$ cat src/rtl/display_scanner.sv
// -----------------------------------------------------------------------------
// display_scanner
//
// Time-multiplexing scanner for an 8-digit seven-segment display. It sits
// directly in front of the 3-to-8 anode decoder.
//
// The scanner latches a 32-bit hex value. It steps a digit index through 0..7
// and advances once every PRESCALE clock cycles. For the current digit it
// drives the active-low segment glyph and a blank flag. The glyph and the
// blank flag are decoded only from registers, so no input reaches an output
// through combinational logic.
//
// Parameters
//   PRESCALE        clock cycles per digit slot (>= 1)
//
// Ports
//   clk             system clock, rising edge
//   reset_n         asynchronous active-low reset
//   value_in        [31:0] value to show; [31:28] is the leftmost digit
//   load_in         captures value_in at the next rising edge
//   enable_in       display enable (registered); low blanks every digit
//   blank_lz_in     leading-zero blanking request (registered)
//   digit_sel_out   [2:0] digit index, drives decoder d (0 = leftmost)
//   segments_out    [6:0] {g,f,e,d,c,b,a}, active-low
//   digit_blank_out high when the current digit must stay dark
//   tick_out        high in the last cycle of each digit slot
// -----------------------------------------------------------------------------
module display_scanner #(
    parameter int PRESCALE = 100000
) (
    input  logic        clk,
    input  logic        reset_n,
    input  logic [31:0] value_in,
    input  logic        load_in,
    input  logic        enable_in,
    input  logic        blank_lz_in,
    output logic [2:0]  digit_sel_out,
    output logic [6:0]  segments_out,
    output logic        digit_blank_out,
    output logic        tick_out
);

    localparam int CW = (PRESCALE > 1) ? $clog2(PRESCALE) : 1;
    localparam logic [CW-1:0] CNT_LAST = CW'(PRESCALE - 1);

    logic [CW-1:0] cnt_q, cnt_d;
    logic [2:0]    dig_q, dig_d;
    logic [31:0]   val_q, val_d;
    logic          en_q;
    logic          lz_q;

    logic          tick;
    logic [3:0]    nibs [8];
    logic [7:0]    zero_upto;
    logic [3:0]    cur_nib;
    logic          lz_blank;
    logic          blank;

    function automatic logic [6:0] hex_glyph(input logic [3:0] nib);
        logic [6:0] g;
        case (nib)
            4'h0:    g = 7'h40;
            4'h1:    g = 7'h79;
            4'h2:    g = 7'h24;
            4'h3:    g = 7'h30;
            4'h4:    g = 7'h19;
            4'h5:    g = 7'h12;
            4'h6:    g = 7'h02;
            4'h7:    g = 7'h78;
            4'h8:    g = 7'h00;
            4'h9:    g = 7'h10;
            4'hA:    g = 7'h08;
            4'hB:    g = 7'h03;
            4'hC:    g = 7'h46;
            4'hD:    g = 7'h21;
            4'hE:    g = 7'h06;
            default: g = 7'h0E;
        endcase
        return g;
    endfunction

    // ------------------------------------------------------------------
    // Prescaler and digit counter
    // ------------------------------------------------------------------
    assign tick = (cnt_q == CNT_LAST);

    always_comb begin
        cnt_d = cnt_q + CW'(1);
        dig_d = dig_q;
        if (tick) begin
            cnt_d = '0;
            dig_d = dig_q + 3'd1;
        end
    end

    always_comb begin
        val_d = val_q;
        if (load_in) begin
            val_d = value_in;
        end
    end

    always_ff @(posedge clk or negedge reset_n) begin
        if (!reset_n) begin
            cnt_q <= '0;
            dig_q <= 3'd0;
            val_q <= 32'd0;
            en_q  <= 1'b0;
            lz_q  <= 1'b0;
        end else begin
            cnt_q <= cnt_d;
            dig_q <= dig_d;
            val_q <= val_d;
            en_q  <= enable_in;
            lz_q  <= blank_lz_in;
        end
    end

    // ------------------------------------------------------------------
    // Nibble selection and leading-zero detection
    // ------------------------------------------------------------------
    // The decoder maps index 0 to the leftmost anode, so index k selects the
    // k-th nibble counted from the MSB end.
    always_comb begin
        for (int k = 0; k < 8; k++) begin
            nibs[k] = val_q[31 - 4*k -: 4];
        end
    end

    // zero_upto[k] is set when every nibble from the leftmost one through
    // nibble k is zero.
    always_comb begin
        logic run;
        run = 1'b1;
        zero_upto = '0;
        for (int k = 0; k < 8; k++) begin
            run = run & (nibs[k] == 4'd0);
            zero_upto[k] = run;
        end
    end

    assign cur_nib = nibs[dig_q];

    // The rightmost digit is never suppressed, so a value of zero still
    // shows a single "0".
    assign lz_blank = lz_q && (dig_q != 3'd7) && zero_upto[dig_q];
    assign blank    = !en_q || lz_blank;

    // ------------------------------------------------------------------
    // Outputs
    // ------------------------------------------------------------------
    assign digit_sel_out   = dig_q;
    assign digit_blank_out = blank;
    assign segments_out    = blank ? 7'h7F : hex_glyph(cur_nib);
    assign tick_out        = tick;

endmodule

$ cat config.mk
export PLATFORM = asap7
export DESIGN_NAME = display_scanner
export DESIGN_NICKNAME = d
export VERILOG_FILES = /design/src/rtl/display_scanner.sv
export SDC_FILE = /design/constraint.sdc
export NUM_CORES = 1
export LEC_CHECK = 0
export ABC_AREA = 1
export BUFFER_PORTS_ARGS = -buffer_cell BUFx2_ASAP7_75t_R
export CELL_PAD_IN_SITES_DETAIL_PLACEMENT = 0
export CELL_PAD_IN_SITES_GLOBAL_PLACEMENT = 1
export CORE_ASPECT_RATIO = 1.25
export CORE_MARGIN = 1
export CORE_UTILIZATION = 47
export CORNER = BC
export DETAILED_ROUTE_END_ITERATION = 7
export PLACE_DENSITY_LB_ADDON = 0.1
export SYNTH_ARGS = -nofsm -noshare
export SYNTH_HDL_FRONTEND = slang
export SYNTH_SLANG_ARGS = --single-unit
export TNS_END_PERCENT = 10
$ cat constraint.sdc
# times in ps, capacitances in fF
create_clock -name clk -period 272 [get_ports clk]
set_clock_uncertainty 5 [all_clocks]
set_input_delay 27.2 -clock clk [delete_from_list [all_inputs] [get_ports clk]]
set_output_delay 27.2 -clock clk [all_outputs]
set_load 1 [all_outputs]
# [Yosys cells after proc, flatten, opt, wreduce, memory -nomap -nowiden]
# Memories as Yosys holds them, arrays and structs flattened.
# Index checks and enable logic that the tools add are counted.
[totals] regBits=54 romBits=112 in_bits=37 output_inout_bits=12 wordCells=39 mem_count=1
[classes] add_sub_neg=2 magnitude_cmp=2 n_eq_ne=2 muxes=7 bitwise_logic=8 n_reduce_logical=12
[memory_table] memory="(name not given)" depth=16 word_bits=7 rd=1 rd_clocked_by_memory_dff=0 write_ports=0 line_no="61" rtl="case (nib)"
[ops] operator="$logic_not 4->1" n=8
[ops] operator="$add 17x1->17 const B" n=1
[ops] operator="$eq 17x17->1 const B" n=1
[ops] operator="$mux 17" n=1
[ops] operator="$bmux 4 s3" n=1
[ops] operator="$mux 4" n=2
[ops] operator="$and 1x1->1" n=7
[ops] operator="$mux 7" n=1
[ops] operator="$ge 4x4->1 const B" n=1
[ops] operator="$lt 3x4->1 const B" n=1
[ops] operator="$not 3->4" n=1
[ops] operator="$add 3x1->3 const B" n=1
[ops] operator="$bmux 1 s3" n=1
[ops] operator="$ne 3x3->1 const B" n=1
[ops] operator="$logic_and 1x1->1" n=2
[ops] operator="$logic_not 1->1" n=1
[ops] operator="$logic_or 1x1->1" n=1
[ops] operator="$mux 1" n=1

# [Logic depth before layout (Yosys ltp)]
# Gate-level depths: netlist (run 1).
[logic_depth] ltp_word=13 mapped_depth=11 ltp_nobuf=10

# [Worst setup path after synthesis (run 1)]
# OpenSTA, ideal clock, no wires.
[synth_timing] kind="reg2out" start="register dig_q[0] (netlist: digit_sel_out[0])" end="output segments_out[2]" arrival_ps=188.5 required_ps=239.8 slack_ps=51.3 path_stages_with_launch=11 path_buffers=2 cell_sequence="DFFASRHQNx1 -> BUFx12f -> BUFx12f -> NOR2x1 -> INVx1 -> AOI21x1 -> OAI21x1 -> NAND2x2 -> NAND2x1 -> AO21x1 -> AO21x2"
[synth_via] elab_chain_cells=6 word_cells_on_any_way=12 classes_between="eq/ne (1); mux (6); bitwise (1); reduce/logical (3); memory (1)"
[synth_rtl] element="start: declaration" line_no="47" rtl="logic [2:0] dig_q, dig_d;"
[synth_rtl] element="start signal: assignment" line_no="112" rtl="dig_q <= dig_d;"
[synth_rtl] element="$not 3->4 (not written as such)" line_no="142" rtl="assign cur_nib = nibs[dig_q];"
[synth_rtl] element="$bmux 4 s3" line_no="142"
[synth_rtl] element="$mux 4 (not written as such) (2 in a row)" line_no="142"
[synth_rtl] element="$mem_v2 16x7"
[synth_rtl] element="$mux 7 *" line_no="154" rtl="assign segments_out = blank ? 7'h7F : hex_glyph(cur_nib);"
[synth_rtl] element="end: declaration" line_no="38" rtl="output logic [6:0] segments_out,"
# Mark *: on every way between the ends. The rest lies on a longest branch, timed or not. The select of a mux whose other input is x is not followed.

# [Worst setup path in the final report (run 1)]
[layout_timing] start="register dig_q[0] (netlist: digit_sel_out[0])" end="output segments_out[5]"
# Same word-level chain as after synthesis.

==> impl_metrics.json, run 1 <==
{
  "outcome": "finished with violations",
  "violations": "negative setup slack",
  "die_w_um": 11.52,
  "drt_iter0_drc": 55,
  "synth_warnings": 1,
  "grt_pass1_wl_um": 1698,
  "crit_family": "buffers and inverters",
  "dieHeight_um": 13.90,
  "slew_violations": 0,
  "post-route-util_pct": 62.09,
  "cts_inserted_buffers": 5,
  "placed_cell_area_um2": 60.06,
  "yosys.area_share.simple_pct": 27.82,
  "leakage_nw": 36.00,
  "cts_root_buf": "BUFx4",
  "synth_ff_type": "DFFASRHQNx1",
  "fin_crit_sh_pct": 106.2,
  "coreArea_um2": 109.7,
  "critical_path.max_fanout": 6,
  "wl_per_cell_um": 1.474,
  "finalInstanceArea_um2": 68.12,
  "power_density_mw_per_mm2": 8436,
  "finalPower_mw": 0.5747,
  "setup_tns_ps": -101.5,
  "cpPeakStageDelay_ps": 51,
  "synth_area_leaders": "DFFASRHQNx1 (38%), NOR2x1 (12%), AOI21x1 (6.8%)",
  "finalNetCount": 613,
  "synth_xor_xnor_area_share_pct": 3.316,
  "rsz0062_at_grt": "yes",
  "dp_hpwl_um": 726.9,
  "grt_pass1_vias": 3814,
  "period_needed_ps": 288.8,
  "route.detailed.drc": 0,
  "synthAdderAreaFrac_pct": 0,
  "grt_max_degree": 55,
  "path_clk_slew_ps": 25,
  "grt-ovfl-total": 0,
  "synthTopCellsByCount": "NOR2x1 (75), DFFASRHQNx1 (54), INVx1 (46), AO21x1 (41)",
  "ir_drop_mv": 3.812,
  "port_buffers": 48,
  "ys_seq_area_share_pct": 38.48,
  "final_cells": 663,
  "num_vias": 3804,
  "ios": 49,
  "synth_compound_area_share_pct": 21.35,
  "num_rows": 43,
  "hold_path.class": "in2reg",
  "postSynthAreaPerCell_um2": 0.1350,
  "critical_path.cell_chain": "BUFx6f -> BUFx12f -> NOR2x2 -> INVx2 -> AOI21x1 -> OAI21x1 -> NAND2x2 -> AOI21x1 -> INVx1 -> AOI21x1 -> OAI21x1 -> BUFx3",
  "clock-sinks": 54,
  "synth_cell_types": 26,
  "synth_top_area_share_pct": 38.48,
  "diodes": 0,
  "hold_viol": 0,
  "via_per_inst": 5.738,
  "crit_buf_inv": 5,
  "dpl.cell_count": 574,
  "cts_tree": "done",
  "max_slew_margin_pct": 42.52,
  "critPathLaunchType": "flip-flop",
  "cpMaxStageDelayCell": "DFFASRHQNx1",
  "gp_congestion": 0.5448,
  "synthMostInstantiatedCell": "NOR2x1",
  "htreeDepth": 2,
  "clkLatencyLatePin_ps": 46,
  "ant_nets": 0,
  "setup_violations": 7,
  "drt_first_pass_iters": 3,
  "track_usage_pct": 7.947,
  "synth_top_area_cell": "DFFASRHQNx1",
  "synthArstFlopShare_pct": 100.0,
  "cp_common_cell": "AOI21x1",
  "initial_core_util_pct": 48.49,
  "ys_seq_elements": 54,
  "endpoint_kind": "output port",
  "cp_data_arrival_time_ps": 257,
  "cap_violations": 0,
  "timing.fmax_ghz": 3.462,
  "syn2layout_area_growth_pct": 28.04,
  "required_ps": 240,
  "path_class": "reg2out",
  "synth_comb_area_leader": "simple AND/OR/NAND/NOR gates",
  "drt_wl_total_um": 977,
  "die_area_um2": 160.0,
  "synth_cells": 394,
  "drive_above_1_share_pct": 33.62,
  "clockBufferDepth": 2,
  "synth_area_um2": 53.20,
  "fin_ws_ps": -16.85,
  "worst_pin_slew_ps": 183.9
}
-- path summary, 6_finish.rpt --
| check | endpoint | cells past startpoint | start | slack, ps |
|---|---|---|---|---|
| max | segments_out[5] | 12 | digit_sel_out[0] | -17 |
| min | nibs[0] | 4 | value_in[0] | 8 |
| max reg2reg | cnt_q[14] | 6 | cnt_q[0] | 55 |
| min reg2reg | cnt_q[0] | 0 | cnt_q[0] | 32 |
| max in group asynchronous | nibs[26] | 1 | reset_n | 216 |
| min in group asynchronous | nibs[3] | 1 | reset_n | 9 |
-- cell type report --
cell class,count,area [um^2]
Tie cell,54,2.362
Fill cell,666,41.60
Clock buffer,5,0.5103
Multi-Input combinational cell,273,28.04
Tap cell,86,2.508
Inverter,50,2.464
Sequential cell,54,20.47
Timing Repair Buffer,138,11.27
Clock inverter,3,0.4957
-- power by group --
part / internal (mW) / total [mW] / switching [mW] / leakage, nW
registers: 0.231 / 0.254 / 0.0233 / 6.05
clock network: 0.0537 / 0.160 / 0.106 / 0.605
logic: 0.0784 / 0.161 / 0.0821 / 29.3
-- per-stage QoR --
stage | hold slack (ps) | setup slack [ps]
2_1_floorplan | 5.297 | 51.27
3_3_place_gp | 23.40 | 27.89
3_5_place_dp | 23.43 | 25.65
4_1_cts | 8.071 | -15.23
5_1_grt | 7.839 | -26.31
6_report | 8.399 | -16.85
-- what timing repair did --
action                                  in CTS  in global routing
hold endpoints to repair                    34                  0
resized for setup                           21                  1
endpoints found under the setup margin       8                  8
pin swaps                                   14                  9
hold buffers                                70                  0
setup buffers                               10                  1
-- logic make-up (layout without fill, tap and decap cells) --
| family | after synthesis | in the layout |
|---|---|---|
| AOI/OAI and AO/OA | 108 | 108 |
| DFF | 54 | 54 |
| xor gates and xnor gates | 11 | 11 |
| and+or+nand+nor | 154 | 154 |
| buffers and inverters | 66 | 196 |
| other | 1 | 54 |
-- registers in the layout, indices dropped and copies added, names as in the netlist --
signal	cells
lz_q	1
digit_sel_out	3
nibs	32
cnt_q	17
en_q	1
-- placed cells by master, fill, tap and decap left out --
master          n
BUFx2         113
NOR2x1         74
DFFASRHQNx1    54
TIEHIx1        54
INVx1          43
AO21x1         41
AOI21x1        31
NAND2x1        30
OAI21x1        28
BUFx3          14
AND3x1         11
XOR2x2         11
AND2x2          9
NOR2x2          8
BUFx6f          8
NAND3x1         7
AND4x1          6
NAND2x2         6
OA21x2          5
BUFx4           5
INVx3           3
INVx2           3
OR3x1           2
AO21x2          2
BUFx12f         2
INVx8           1
INVx6           1
AND5x1          1
AOI211x1        1
CKINVDCx5p33    1
INVx5           1
BUFx4f          1
-- tightest hold or removal path: cells and delay by family --
family          cells  cell delay (ps)
compound gates      1               13
buf+inv             3               34
-- layer usage --
metal | vias up | wire length, um | global-route usage, %
M5 | 0 | 40 | 2.740
M1 | 1568 | - | -
M6 | 0 | 0 | 0
M7 | - | 0 | 0
M4 | 37 | 53 | 1.635
M2 | 2074 | 370 | 17.50
M3 | 125 | 513 | 16.80
(Power assumes the default switching activity.)
==> run 2, diff against run 1 <==
==> constraint.sdc (replaced) <==
# times in ps, capacitances in fF
create_clock -name clk -period 272 [get_ports clk]
set_clock_uncertainty 5 [all_clocks]
set_input_delay 13.6 -clock clk [delete_from_list [all_inputs] [get_ports clk]]
set_output_delay 13.6 -clock clk [all_outputs]
set_load 1 [all_outputs]
==> impl_metrics.json, run 2 (synthesis results as in run 1) <==
{
  "initial_core_util_pct": 48.49,
  "multi_input_area_um2": 28.27,
  "die_area_um2": 160.0,
  "timing.fmax_ghz": 3.592,
  "max_slew_margin_pct": 43.27,
  "wl_m4_um": 57,
  "setup_violations": 7,
  "cpPeakStageDelay_ps": 54,
  "cp_data_arrival_time_ps": 260,
  "placed_cell_area_um2": 59.97,
  "hold_viol": 0,
  "outcome": "finished with violations",
  "path_class": "reg2out",
  "finalInstanceArea_um2": 71.30,
  "drt_first_pass_iters": 3,
  "ant_nets": 0,
  "fin_ws_ps": -6.397,
  "fillers": 665,
  "port_buffers": 48,
  "grt_max_degree": 55,
  "critical_path.max_fanout": 8,
  "cpMaxStageDelayCell": "DFFASRHQNx1",
  "route.m3.wl_um": 535,
  "cts_root_buf": "BUFx4",
  "grt-ovfl-total": 0,
  "rrSetupSlack_ps": 54,
  "mostFrequentLayoutCells": "BUFx2 (148), NOR2x1 (70), DFFASRHQNx1 (54), TIEHIx1 (54), INVx1 (44)",
  "finalNetCount": 654,
  "route.detailed.drc": 0,
  "cts_inserted_buffers": 5,
  "num_rows": 43,
  "period_needed_ps": 278.4,
  "seqCellArea_um2": 20.47,
  "via_per_inst": 5.692,
  "worst_pin_slew_ps": 181.6,
  "hold_path.class": "in2async",
  "grt_pass1_wl_um": 1741,
  "die_w_um": 11.52,
  "coreArea_um2": 109.7,
  "slew_violations": 0,
  "num_vias": 4007,
  "cap_violations": 0,
  "layout.cells.most_common": "BUFx2",
  "cts_tree": "done",
  "clockBufferDepth": 2,
  "endpoint_kind": "output port",
  "htreeDepth": 2,
  "ir_drop_mv": 4.137,
  "gp_congestion": 0.5366,
  "grt_pass1_vias": 3993,
  "clock-sinks": 54,
  "critical_path.cell_chain": "BUFx6f -> BUFx6f -> BUFx3 -> NAND2x2 -> AOI21x1 -> OAI21x1 -> NAND2x2 -> NAND2x1 -> AO21x1 -> AO21x2 -> BUFx2",
  "power_density_mw_per_mm2": 8588,
  "reg2reg_depth": 6,
  "drt_iter0_drc": 49,
  "drive_above_1_share_pct": 38.51,
  "fin_crit_sh_pct": 102.4,
  "ios": 49,
  "r2r_end": "cnt_q[14]",
  "violations": "negative setup slack",
  "wl_per_cell_um": 1.439,
  "leakage_nw": 38.77,
  "required_ps": 253,
  "dieHeight_um": 13.90,
  "path_clk_slew_ps": 23,
  "finalPower_mw": 0.6123,
  "syn2layout_area_growth_pct": 34.01,
  "drt-m2-wl_um": 379,
  "critPathLaunchType": "flip-flop",
  "rsz0062_at_grt": "yes",
  "clkLatencyLatePin_ps": 45,
  "largest_reg_flops": 32,
  "track_usage_pct": 8.120,
  "drt_wl_total_um": 1013,
  "diodes": 0,
  "dp_hpwl_um": 718.4,
  "reg2reg_from": "cnt_q[0]"
}
run 2: cell types whose count changed in the layout (fill, tap and decap cells not counted), moves of 2 or more:
cell,previous run,this run
BUFx2,113,148
BUFx8,0,2
BUFx3,14,19
NOR2x2,8,12
NOR2x1,74,70
run 2: what timing repair did:
item / in CTS / in global routing
hold buffers: 105 / 0
hold endpoints to repair: 43 / 0
setup endpoints to repair: 7 / 7
pin swaps: 1 / 16
gates resized for setup: 8 / 16
cloned: 0 / 1
setup buffers: 6 / 11
run 2: final cells by class:
cell class	count	area share, %
Timing Repair Buffer	179	20.02
Tie cell	54	3.313
Clock buffer	7	1.207
Multi-Input combinational cell	273	39.65
Clock inverter	1	0.1431
Tap cell	86	3.517
Inverter	50	3.436
Sequential cell	54	28.71
run 2: how the worst max path moves through the flow:
| stage | start | endpoint | slack [ps] | cells after the start |
|---|---|---|---|---|
| 3_3_place_gp | digit_sel_out[0] | segments_out[2] | 41 | 10 |
| 2_1_floorplan | digit_sel_out[0] | segments_out[2] | 65 | 10 |
| 4_1_cts | digit_sel_out[0] | segments_out[0] | -5 | 11 |
| 6_report | digit_sel_out[0] | segments_out[2] | -6 | 11 |
| 3_5_place_dp | digit_sel_out[0] | segments_out[0] | 38 | 11 |
| 5_1_grt | digit_sel_out[0] | segments_out[3] | -16 | 12 |
run 2: worst max-delay path: cells and delay by family, from the launching register on:
| family | cells | cell delay (ps) |
|---|---|---|
| compound gates | 4 | 54 |
| simple gates | 3 | 42 |
| flops | 1 | 54 |
| buf+inv | 4 | 63 |
run 2: metal layers:
metal	share of wire (%)	GRT usage, %	vias up
M3	53	17.41	145
M7	0	0	-
M1	-	-	1650
M2	37	17.62	2178
M6	0	0	0
M5	3.9	2.663	0
M4	5.6	1.784	34
run 2: through the flow:
step | instances | TNS, ps | setup slack, ps | hold slack, ps | utilization, %
2_1_floorplan | 447 | 0 | 64.87 | -8.304 | -
3_3_place_gp | 573 | 0 | 40.77 | 9.837 | 54.66
3_5_place_dp | 573 | 0 | 37.58 | 9.839 | 54.66
4_1_cts | 692 | -17.00 | -5.382 | 7.243 | 63.59
5_1_grt | 704 | -102.8 | -16.29 | 6.924 | 64.98
6_report | 704 | -29.81 | -6.397 | 5.876 | 64.98
run 2: power breakdown:
part           switching, mW  internal [mW]  leakage, nW
Combinational         0.0860         0.0925         32.0
Sequential            0.0244          0.231         6.05
Clock                 0.0977         0.0807        0.766
==> run 3, diff against run 2 <==
Settings changed: GPL_TIMING_DRIVEN from default to 0, REMOVE_ABC_BUFFERS from default to 1, TNS_END_PERCENT 10 to default.
==> impl_metrics.json, run 3 (synthesis results as in run 1) <==
{
  "drive_above_1_share_pct": 38.95,
  "power_density_mw_per_mm2": 8456,
  "reg2reg_from": "cnt_q[0]",
  "grt-ovfl-total": 0,
  "grt_pass1_wl_um": 1773,
  "route.m3.wl_um": 542,
  "drt_first_pass_iters": 3,
  "setup_violations": 5,
  "drt-m2-wl_um": 385,
  "timing.fmax_ghz": 3.634,
  "dp_hpwl_um": 687.4,
  "critical_path.cell_chain": "BUFx6f -> BUFx12f -> NOR2x2 -> INVx2 -> AOI21x1 -> OAI21x1 -> NAND2x2 -> NAND3x1 -> NAND2x1 -> NOR2x1 -> OAI21x1 -> BUFx3",
  "critical_path.max_fanout": 8,
  "slew_violations": 0,
  "num_vias": 3965,
  "path_class": "reg2out",
  "grt_pass1_vias": 4013,
  "clockBufferDepth": 2,
  "post-route-util_pct": 64.60,
  "leakage_nw": 37.66,
  "hold_viol": 1,
  "die_w_um": 11.52,
  "layout.cells.most_common": "BUFx2",
  "ir_drop_mv": 4.032,
  "crit_buf_inv": 4,
  "port_buffers": 48,
  "dieHeight_um": 13.90,
  "pre_cts_slack_ps": -49.67,
  "largest_reg_flops": 32,
  "path_clk_slew_ps": 25,
  "cp_data_arrival_time_ps": 257,
  "cts_tree": "done",
  "r2r_end": "cnt_q[14]",
  "gp_congestion": 0.5252,
  "route.detailed.drc": 0,
  "ios": 49,
  "worst_pin_slew_ps": 222.7,
  "via_per_inst": 5.689,
  "clkLatencyLatePin_ps": 46,
  "violations": "negative hold slack, negative setup slack",
  "drt_iter0_drc": 93,
  "syn2layout_area_growth_pct": 33.22,
  "diodes": 0,
  "endpoint_kind": "output port",
  "outcome": "finished with violations",
  "track_usage_pct": 8.332,
  "period_needed_ps": 275.2,
  "max_slew_margin_pct": 30.39,
  "hold_path.class": "in2async",
  "die_area_um2": 160.0,
  "grt_max_degree": 65,
  "cp.depth": 12,
  "crit_family": "simple AND/OR/NAND/NOR gates",
  "cts_inserted_buffers": 5,
  "htreeDepth": 2,
  "critPathLaunchType": "flip-flop",
  "cp_common_cell": "OAI21x1",
  "fillers": 644,
  "cap_violations": 0,
  "cpMaxStageDelayCell": "DFFASRHQNx1",
  "rrSetupSlack_ps": 54,
  "ant_nets": 0,
  "cpPeakStageDelay_ps": 46,
  "rsz0062_at_grt": "yes",
  "wl_per_cell_um": 1.472,
  "whs_ps": -1.461,
  "setup_tns_ps": -8.576,
  "coreArea_um2": 109.7,
  "finalPower_mw": 0.5993,
  "mostFrequentLayoutCells": "BUFx2 (148), NOR2x1 (68), DFFASRHQNx1 (54), TIEHIx1 (54), AO21x1 (41)",
  "drt_wl_total_um": 1026,
  "fin_ws_ps": -3.168,
  "cts_root_buf": "BUFx4",
  "wl_m4_um": 54,
  "initial_core_util_pct": 48.49,
  "reg2reg_depth": 6,
  "clock-sinks": 54,
  "finalNetCount": 647,
  "num_rows": 43,
  "fin_crit_sh_pct": 101.2,
  "required_ps": 253
}
==> run 3: changes by cell type in the layout (fill, tap and decap cells not counted), sizes merged <==
cell and delta:
BUF -9, INV +1, CKINVDC +1
==> run 3: worst register-to-register path: stages (launching register included) <==
cell         delay [ps]
DFFASRHQNx1          53
NOR2x1               25
AND4x1               30
NAND3x1              17
NOR2x1               27
AND2x2               24
XOR2x2               25
==> run 3: per-stage QoR <==
step           std cells  instance area [um^2]
3_5_place_dp         567                 59.62
4_1_cts              693                 70.20
2_1_floorplan        431                 53.14
6_report             697                 70.87
3_3_place_gp         565                 59.15
5_1_grt              697                 70.87
==> run 3: worst max path at each step <==
stage | slack [ps] | to | start
3_3_place_gp | -112 | segments_out[4] | digit_sel_out[0]
3_5_place_dp | -50 | segments_out[4] | digit_sel_out[1]
2_1_floorplan | -66 | segments_out[4] | digit_sel_out[0]
4_1_cts | -1 | segments_out[0] | digit_sel_out[0]
5_1_grt | -13 | segments_out[0] | digit_sel_out[0]
6_report | -3 | segments_out[0] | digit_sel_out[0]
==> run 3: timing repair <==
item | in CTS | in global routing
setup buffers | 12 | 4
cloned | 1 | 0
resized for setup | 15 | 13
setup endpoints to repair | 8 | 7
endpoints found under the hold margin | 35 | 0
pin swaps | 12 | 23
hold buffers | 105 | 0
==> run 3: power breakdown <==
part | switching [mW] | total (mW) | internal, mW
logic | 0.0869 | 0.181 | 0.0945
registers | 0.0244 | 0.256 | 0.231
clock network | 0.109 | 0.162 | 0.0536
==> run 3: final cells by class <==
cell class                      count  area [um^2]  share of cell area, %
Inverter                           50        2.493                  3.518
Timing Repair Buffer              172        13.65                  19.26
Clock buffer                        5       0.5103                 0.7200
Tap cell                           86        2.508                  3.538
Sequential cell                    54        20.47                  28.88
Multi-Input combinational cell    273        28.39                  40.05
Tie cell                           54        2.362                  3.333
Clock inverter                      3       0.4957                 0.6994
==> run 3: per-layer routing <==
layer	GRT usage, %	up-vias	part of all wire [%]
M1	-	1636	-
M2	17.83	2154	38
M3	17.92	142	53
M4	1.809	33	5.3
M5	2.945	0	4.2
M6	0	0	0
M7	0	-	0
